## src/rtl/touch_event_decoder.sv

```systemverilog
// Capacitive touch front end: per-sensor baseline calibration, threshold + debounce,
// and a small press/release event FIFO drained by the processor with a valid/ack handshake.
module touch_event_decoder #(
    parameter int NUM_SENSORS = 9,
    parameter int READING_W   = 32,
    parameter int THRESH      = 1000,
    parameter int DEBOUNCE    = 3,
    parameter int CAL_LOG2    = 2,
    parameter int EVQ_DEPTH   = 4
) (
    input  logic                             clock,
    input  logic                             reset,
    input  logic [NUM_SENSORS*READING_W-1:0] readings,
    input  logic                             readings_valid,
    input  logic                             recalibrate,
    input  logic                             event_ack,
    output logic                             event_valid,
    output logic [$clog2(NUM_SENSORS)-1:0]   event_sensor,
    output logic                             event_press,
    output logic [NUM_SENSORS-1:0]           touch_mask,
    output logic                             calibrated,
    output logic                             overflow,
    output logic                             busy
);

    localparam int IDX_W = $clog2(NUM_SENSORS);
    localparam int ACC_W = READING_W + CAL_LOG2;
    localparam int CNT_W = $clog2(DEBOUNCE + 1);
    localparam int Q_W   = $clog2(EVQ_DEPTH);
    localparam int PTR_W = Q_W + 1;
    localparam int SWP_W = CAL_LOG2 + 1;

    localparam logic [IDX_W-1:0]   LAST_IDX   = IDX_W'(NUM_SENSORS - 1);
    localparam logic [SWP_W-1:0]   LAST_SWEEP = SWP_W'((1 << CAL_LOG2) - 1);
    localparam logic [CNT_W-1:0]   CNT_LAST   = CNT_W'(DEBOUNCE - 1);
    localparam logic [READING_W:0] THRESH_X   = (READING_W + 1)'(THRESH);

    typedef enum logic [1:0] {CAL_IDLE, CAL_SCAN, IDLE, SCAN} state_t;

    state_t               state;
    logic [IDX_W-1:0]     idx;
    logic [SWP_W-1:0]     cal_sweep;
    logic                 recal_pend;
    logic [READING_W-1:0] snap     [NUM_SENSORS];
    logic [ACC_W-1:0]     acc      [NUM_SENSORS];
    logic [READING_W-1:0] baseline [NUM_SENSORS];
    logic [CNT_W-1:0]     cnt      [NUM_SENSORS];

    // Evaluation stage: the sensor compared in one cycle is debounced on the next edge.
    logic                 s1_valid;
    logic [IDX_W-1:0]     s1_idx;
    logic                 s1_raw;

    logic [READING_W-1:0] cur_read;
    logic [ACC_W-1:0]     acc_next;
    logic                 raw_now;
    logic                 flip;
    logic                 recal_req;

    always_comb begin
        cur_read  = snap[idx];
        acc_next  = acc[idx] + {{CAL_LOG2{1'b0}}, cur_read};
        raw_now   = {1'b0, cur_read} > ({1'b0, baseline[idx]} + THRESH_X);
        flip      = s1_valid && (s1_raw != touch_mask[s1_idx]) && (cnt[s1_idx] == CNT_LAST);
        recal_req = recalibrate || recal_pend;
    end

    always_ff @(posedge clock or negedge reset) begin
        if (!reset) begin
            state      <= CAL_IDLE;
            idx        <= '0;
            cal_sweep  <= '0;
            recal_pend <= 1'b0;
            busy       <= 1'b0;
            calibrated <= 1'b0;
            touch_mask <= '0;
            s1_valid   <= 1'b0;
            s1_idx     <= '0;
            s1_raw     <= 1'b0;
            // NOTE: per-sensor arrays are reset because a restarted calibration must not see stale sums.
            for (int i = 0; i < NUM_SENSORS; i++) begin
                snap[i]     <= '0;
                acc[i]      <= '0;
                baseline[i] <= '0;
                cnt[i]      <= '0;
            end
        end else begin
            s1_valid <= 1'b0;

            if (s1_valid) begin
                if (s1_raw == touch_mask[s1_idx]) begin
                    cnt[s1_idx] <= '0;
                end else if (cnt[s1_idx] == CNT_LAST) begin
                    touch_mask[s1_idx] <= s1_raw;
                    cnt[s1_idx]        <= '0;
                end else begin
                    cnt[s1_idx] <= cnt[s1_idx] + CNT_W'(1);
                end
            end

            case (state)
                CAL_IDLE, IDLE: begin
                    if (recal_req) begin
                        // NOTE: recalibration waits for the last debounce update of the sweep to retire.
                        if (!s1_valid) begin
                            state      <= CAL_IDLE;
                            recal_pend <= 1'b0;
                            cal_sweep  <= '0;
                            calibrated <= 1'b0;
                            touch_mask <= '0;
                            for (int i = 0; i < NUM_SENSORS; i++) begin
                                acc[i] <= '0;
                                cnt[i] <= '0;
                            end
                        end else begin
                            recal_pend <= 1'b1;
                        end
                    end else if (readings_valid) begin
                        for (int i = 0; i < NUM_SENSORS; i++)
                            snap[i] <= readings[i*READING_W +: READING_W];
                        state <= (state == IDLE) ? SCAN : CAL_SCAN;
                        idx   <= '0;
                        busy  <= 1'b1;
                    end
                end

                CAL_SCAN: begin
                    if (recalibrate)
                        recal_pend <= 1'b1;
                    acc[idx] <= acc_next;
                    if (cal_sweep == LAST_SWEEP)
                        baseline[idx] <= acc_next[CAL_LOG2 +: READING_W];
                    if (idx == LAST_IDX) begin
                        idx       <= '0;
                        busy      <= 1'b0;
                        cal_sweep <= cal_sweep + SWP_W'(1);
                        if (cal_sweep == LAST_SWEEP) begin
                            calibrated <= 1'b1;
                            state      <= IDLE;
                        end else begin
                            state <= CAL_IDLE;
                        end
                    end else begin
                        idx <= idx + IDX_W'(1);
                    end
                end

                SCAN: begin
                    if (recalibrate)
                        recal_pend <= 1'b1;
                    s1_valid <= 1'b1;
                    s1_idx   <= idx;
                    s1_raw   <= raw_now;
                    if (idx == LAST_IDX) begin
                        idx   <= '0;
                        busy  <= 1'b0;
                        state <= IDLE;
                    end else begin
                        idx <= idx + IDX_W'(1);
                    end
                end

                default: state <= CAL_IDLE;
            endcase
        end
    end

    logic [IDX_W-1:0] q_sensor [EVQ_DEPTH];
    logic             q_press  [EVQ_DEPTH];
    logic [PTR_W-1:0] wr_ptr;
    logic [PTR_W-1:0] rd_ptr;
    logic             q_empty;
    logic             q_full;
    logic             pop;
    logic             do_push;

    always_comb begin
        q_empty = (wr_ptr == rd_ptr);
        q_full  = (wr_ptr[Q_W] != rd_ptr[Q_W]) && (wr_ptr[Q_W-1:0] == rd_ptr[Q_W-1:0]);
        pop     = event_ack && !q_empty;
        // A pop in the same cycle frees the slot, so a push into a full queue still lands.
        do_push = flip && (!q_full || pop);
    end

    always_ff @(posedge clock or negedge reset) begin
        if (!reset) begin
            wr_ptr   <= '0;
            rd_ptr   <= '0;
            overflow <= 1'b0;
            for (int i = 0; i < EVQ_DEPTH; i++) begin
                q_sensor[i] <= '0;
                q_press[i]  <= 1'b0;
            end
        end else begin
            if (do_push) begin
                q_sensor[wr_ptr[Q_W-1:0]] <= s1_idx;
                q_press[wr_ptr[Q_W-1:0]]  <= s1_raw;
                wr_ptr <= wr_ptr + PTR_W'(1);
            end
            if (pop)
                rd_ptr <= rd_ptr + PTR_W'(1);
            if (flip && !do_push)
                overflow <= 1'b1;
        end
    end

    assign event_valid  = !q_empty;
    assign event_sensor = q_sensor[rd_ptr[Q_W-1:0]];
    assign event_press  = q_press[rd_ptr[Q_W-1:0]];

endmodule

```

## config.mk

```make
export PLATFORM = ihp-sg13g2
export DESIGN_NAME = touch_event_decoder
export DESIGN_NICKNAME = d
export VERILOG_FILES = /design/src/rtl/touch_event_decoder.sv
export SDC_FILE = /design/constraint.sdc
export NUM_CORES = 2
export LEC_CHECK = 0
export BUFFER_PORTS_ARGS = -buffer_cell sg13g2_buf_4
export CAP_MARGIN = 20
export CORE_MARGIN = 30
export CORE_UTILIZATION = 35
export DETAILED_ROUTE_END_ITERATION = 10
export PLACE_DENSITY_LB_ADDON = 0.15
export SYNTH_ARGS = -nofsm -noshare
export SYNTH_HDL_FRONTEND = slang
export SYNTH_SLANG_ARGS = --single-unit
```

## constraint.sdc

```tcl
create_clock -name clock -period 3.4 [get_ports clock]
set_clock_uncertainty 0.05 [all_clocks]
set_input_delay 0.34 -clock clock [delete_from_list [all_inputs] [get_ports clock]]
set_output_delay 0.34 -clock clock [all_outputs]
set_load 0.005 [all_outputs]
```

# Word level (Yosys, flattened, before mapping)

Index checks and enable logic that the tools add are counted.
Widths: inputs -> output; s select.

$add $sub $neg: 7
Magnitude comparators: 10
Equal/unequal tests: 22
Mux-type cells: 83
Bitwise gates (word level): 7
Reduce and logical (&&, ||, !) cells: 28

Operator list:

| operator               | count |
|---|---|
| $mux 306               | 2 |
| $pmux 306 s2           | 1 |
| $bwmux 306             | 1 |
| $bwmux 288             | 1 |
| $bmux 32 s4            | 2 |
| $mux 32                | 5 |
| $bmux 34 s4            | 1 |
| $demux 34 s4           | 1 |
| $demux 32 s4           | 1 |
| $mux 18                | 6 |
| $mux 34                | 3 |
| $mux 9                 | 6 |
| $add 34x32->34         | 1 |
| $add 32x10->33 const B | 1 |
| $gt 32x33->1           | 1 |
| $mux 4                 | 6 |
| $mux 2                 | 10 |
| $and 18x18->18         | 1 |
| $bwmux 18              | 1 |
| $not 18->18            | 1 |
| $bwmux 16              | 1 |
| $mux 1                 | 16 |
| $ne 2x2->1 const B     | 7 |
| $ge 5x5->1 const B     | 2 |
| other kinds (46)       | 79 |

Register bits: 954
Input port bits: 293
Output and inout port bits: 18
Word-level logic and storage cells: 214

# Longest topological paths before layout

Depth after elaboration: 13
Gate-level depth with buffers: 25
Depth with buffers taken out: 14

# Worst setup path after synthesis

Ideal clock, no wire load.

Path type: reg-to-reg
From: register idx[0]
To: register acc[32] (netlist bit)
Setup time: 124 ps
Data arrival time: 2608 ps
Data required time: 3226 ps
Path slack: 618 ps
Cell stages (with the launch flop): 21
Buffers on the path: 9
Clock period less this slack: 2782 ps
Cells stage by stage: dfrbpq_1 buf_16 buf_16 buf_8 buf_8 buf_16 buf_8 buf_8 mux4_1 a21oi_1 and4_1 a221oi_1 and2_1 nor4_1 o21ai_1 o21ai_1 mux2_1 nor4_2 buf_8 buf_8 o21ai_1

Cells in the longest elaborated chain, start to end: 7
Elaborated cells on any way between the ends: 15
Those cells by class: 1 x add/sub; 2 x order compare; 10 x mux; 1 x bitwise; 1 x reduce/logical

Ends and longest elaborated chain:

| what                                                                     | RTL line    | text |
|---|---|---|
| from (decl)                                                              | 41          | `logic [IDX_W-1:0] idx;` |
| from (signal assigned)                                                   | 144         | `idx <= idx + IDX_W'(1);` |
| from (signal assigned)                                                   | 159         | `idx <= idx + IDX_W'(1);` |
| $not 4->5 (implied by the code) *                                        | 61, 62, 130 |  |
| $bmux 34 s4, or another cell as far along                                | 62          | `acc_next = acc[idx] + {{CAL_LOG2{1'b0}}, cur_read};` |
| $mux 34 (implied by the code), or another cell as far along (2 in a row) | 62          |  |
| $add 34x32->34 / $demux 34 s4 (equally long branches)                    | 62, 130     |  |
| $bwmux 306 *                                                             | 130         | `acc[idx] <= acc_next;` |
| $pmux 306 s2 *                                                           | 101         | `case (state)` |
| to (signal, indexed assignment)                                          | 130         |  |
| to (decl)                                                                | 45          | `logic [ACC_W-1:0] acc [NUM_SENSORS];` |

Mark *: on every way between the ends. The rest lies on a longest branch, timed or not. The select of a mux whose other input is x is not followed.
A chain may end at the register's enable or synchronous reset.

# Worst setup path after layout

From: register idx[0]
To: register baseline[126] (netlist bit)

Cells in the longest elaborated chain, start to end: 6
Elaborated cells on any way between the ends: 14
Those cells by class: 1 x add/sub; 2 x order compare; 9 x mux; 1 x bitwise; 1 x reduce/logical

Ends and longest elaborated chain:

| what                                                                     | RTL line    | text |
|---|---|---|
| $not 4->5 (implied by the code) *                                        | 61, 62, 132 |  |
| $bmux 34 s4, or another cell as far along                                | 62          |  |
| $mux 34 (implied by the code), or another cell as far along (2 in a row) | 62          |  |
| $add 34x32->34 / $demux 32 s4 (equally long branches)                    | 62, 132     |  |
| $bwmux 288 *                                                             | 132         | `baseline[idx] <= acc_next[CAL_LOG2 +: READING_W];` |
| to (signal, indexed assignment)                                          | 132         |  |
| to (decl)                                                                | 46          | `logic [READING_W-1:0] baseline [NUM_SENSORS];` |

Marks and branches as above.

==> flow_summary.yaml <==
status:
  outcome: "complete, but fails checks"
  violations: "fanout limit, setup timing"
logic_synthesis:
  synth_nets: 4955
  yosys.area.top_type: "dfrbpq_1"
  ys_top_cells_by_area: "dfrbpq_1 52%, mux2_1 9.7%, o21ai_1 7.2%, mux4_1 5.8%, nand3_1 3.6%"
  netlist_instances: 4662
  seq_area_frac_synth: 0.519
  ys_ff_latch: 954
  synth_ff_type: "dfrbpq_1"
  netlist_area_mm2: 0.0900
  synth_cell_types: 40
  synth_area_per_cell_um2: 19.3
  synth_common_cells: "954 x dfrbpq_1, 718 x o21ai_1, 481 x mux2_1, 442 x nand2_1, 361 x nand3_1"
  yosysWarnings: 1
  synth_most_common_cell: "dfrbpq_1"
  synth_top_area_share: 0.519
global_route:
  grtUsageTotal: 0.0927
  antenna_found_initial: 3
  grt_pass1_wl_um: 339000
  grt_max_degree: 17
  first_global_vias: 42600
  globalRouteOverflowTotal: 0
critical_path:
  required_ns: 3.66
  critPathBufInv: 9
  slowest_delay_ns: 0.38
  rr_worst_depth: 23
  end_kind: "flip-flop"
  timing.rr.start: "idx[0]$_DFFE_PN0P_"
  critPathSlowestCell: "a221oi_1"
  critPathArrivalTime_ns: 3.75
  cp_cell_sequence: "buf_8 -> buf_16 -> mux2_1 -> a22oi_1 -> nand2_2 -> buf_1 -> buf_1 -> nand2_1 -> a221oi_1 -> o21ai_1 -> a21oi_2 -> buf_8 -> a221oi_1 -> buf_4 -> o21ai_1 -> buf_4 -> and3_2 -> o21ai_1 -> buf_2 -> mux2_1 -> nor4_2 -> buf_4 -> o21ai_1"
  path_common_cell: "o21ai_1"
  crit_fanout: 8
  worst-setup-path-type: "reg -> reg"
  r2r-end: "baseline[126]$_DFFE_PN0P_"
  crit_family: "compound AO/OA/AOI/OAI gates"
  r2r_slack_ns: -0.09
  startpoint_type: "flip-flop"
routing:
  detail-route-antenna-nets: 0
  drt_first_pass_iters: 5
  dr.first_iter.drc_count: 1834
  remaining_drc_errors: 0
  drt_wl_total_um: 234000
  avgViaCountPerCell: 6.68
  avgRoutedWirePerCell_um: 39.1
  vias: 40000
placement:
  gp_congestion: 0.539
  dpl-instance-area_mm2: 0.0983
  place_inst: 5479
  hpwl_um: 183000
  portBuffers: 310
timing:
  slew_violations: 0
  fmax_mhz: 286
  setup_violations: 71
  slew_headroom: 0.748
  rsz0062_at_grt: "true"
  fin_ws_ns: -0.0943
  min_period_ns: 3.49
  tightest_slew_ns: 0.631
  drv_fanout: 1
  hold_viol_final: 0
  fin_crit_sh: 1.03
hold_path:
  whs_path_depth: 3
  min_to: "recal_pend$_DFFE_PN0P_"
  hold_class: "in -> reg"
  hold_start: "recalibrate"
run:
  drv_cap: 0
die:
  die_x_um: 567
  core-area_mm2: 0.257
  die_h_um: 567
  tap_cells: 0
  core.rowCount: 134
  io_pins: 311
  initial_utilization: 0.351
  dieArea_mm2: 0.322
clocking:
  clk_latency_ns: 0.44
  clock_sinks: 954
  root_buffer: "buf_16"
  htreeDepth: 5
  clockBufferDepth: 4
  clkTransAtPathRegs_ns: 0.03
  tritoncts: "built"
  cts_buffers: 169
finish:
  design_area_mm2: 0.112
  multi_input_area_mm2: 0.0367
  syn_to_final_growth_pct: 24.3
  layout-drive-gt1-share: 0.136
  nets: 6268
  seqCellArea_mm2: 0.0467
  fin_cells: 5984
  fillers: 14900
  utilization: 0.436
power:
  intPower_mw: 38.5
  power.share.clock: 0.201
  p_sw_frac: 0.320
  combPwrFrac: 0.441
  power_frac_seq: 0.358
  vdd_drop_max_mv: 16.0
  p_sw_mw: 18.1
  p_per_area_mw_per_mm2: 507
  p_leak_nw: 9930
[metrics by stage]
step	hold WS (ns)	power, mW	setup TNS [ns]	setup WS (ns)
final	0.212	56.7	-4.06	-0.0943
after global routing	0.0818	59.4	-47.70	-0.321
after CTS	0.130	56.4	-7.90	-0.138
after detailed placement	0.225	44.3	-23.23	-0.336
after global placement	0.219	44.3	-27.47	-0.374
after floorplan	0.210	35.3	0	0.618
[registers in the layout (all words and copies together), names as in the netlist]
register    flops
calibrated      1
s1_valid        1
idx             4
q_press         4
overflow        1
recal_pend      1
cnt            18
acc           306
s1_raw          1
s1_idx          4
touch_mask      9
busy            1
cal_sweep       3
wr_ptr          3
q_sensor       16
state           2
snap          288
rd_ptr          3
baseline      288
[final cells by class]
| cell class | instances | share of cell area |
|---|---|---|
| inverter | 98 | 0.00487 |
| sequential | 954 | 0.418 |
| timing repair buffer | 1701 | 0.177 |
| antenna | 2 | 0.0000973 |
| clock buffer | 178 | 0.0722 |
| multi-input combinational | 3051 | 0.328 |
[power groups by stage]
stage	logic (mW)	clock network, mW	registers, mW
2_1_floorplan	15.4	0	19.9
3_3_place_gp	23.8	0	20.5
3_5_place_dp	23.9	0	20.5
4_1_cts	24.6	11.4	20.4
5_1_grt	27.0	11.9	20.5
6_report	25.0	11.4	20.3
[how the worst max path moves through the flow]
stage	start	end	slack (ns)	cells past startpoint
6_report	idx[0]$_DFFE_PN0P_	baseline[126]$_DFFE_PN0P_	-0.09	23
5_1_grt	idx[0]$_DFFE_PN0P_	baseline[126]$_DFFE_PN0P_	-0.32	22
4_1_cts	idx[0]$_DFFE_PN0P_	baseline[254]$_DFFE_PN0P_	-0.14	22
3_5_place_dp	idx[0]$_DFFE_PN0P_	baseline[126]$_DFFE_PN0P_	-0.34	20
3_3_place_gp	idx[0]$_DFFE_PN0P_	baseline[190]$_DFFE_PN0P_	-0.37	20
2_1_floorplan	idx[0]$_DFFE_PN0P_	acc[32]$_DFFE_PN0P_	0.62	20
[placed cells by master (no fill, tap or decap), types with 12 or more instances in the layout]
cell           netlist  final
a21o_1              40     39
a21oi_1            115    114
a221oi_1            61     61
a22oi_1            133    133
and2_1              44     44
buf_1              345    809
buf_16               8    190
buf_2               74    138
buf_4               72    363
buf_8               60     90
dfrbpq_1           954    953
dlygate4sd3_1        0    289
inv_1               94     94
mux2_1             481    481
mux4_1             136    136
nand2_1            442    440
nand2b_1            32     32
nand3_1            361    361
nand3b_1            27     27
nand4_1             44     44
nor2_1             131    130
nor2b_1             27     27
nor3_1              58     58
nor4_1              19     19
o21ai_1            718    718
or2_1               29     29
or4_1               12     12
xnor2_1             65     65
xor2_1              31     31
[what timing repair did]
action	4_1_cts	5_1_grt
gates resized for setup	33	36
pin swaps	51	56
setup buffers	23	17
hold buffers	289	0
endpoints found under the setup margin	197	312
hold endpoints to repair	289	0
[per-layer routing]
metal	GRT usage	up-vias	wire (um)
Metal1	-	20200	-
Metal2	0.206	19200	115000
Metal3	0.167	610	115000
Metal4	0.000847	6	3950
Metal5	0	-	35
[tightest hold or removal path: stages]
cell	delay, ns
buf_4	0.09
nor2_1	0.11
nor2_1	0.08
[logic make-up after synthesis]
logic type / after synthesis / synth area share
compound gates: 1073 / 0.116
xor+xnor: 96 / 0.0155
buf+inv: 657 / 0.0727
flops: 954 / 0.519
mux: 617 / 0.155
simple gates: 1265 / 0.121
(Power assumes the default switching activity.)
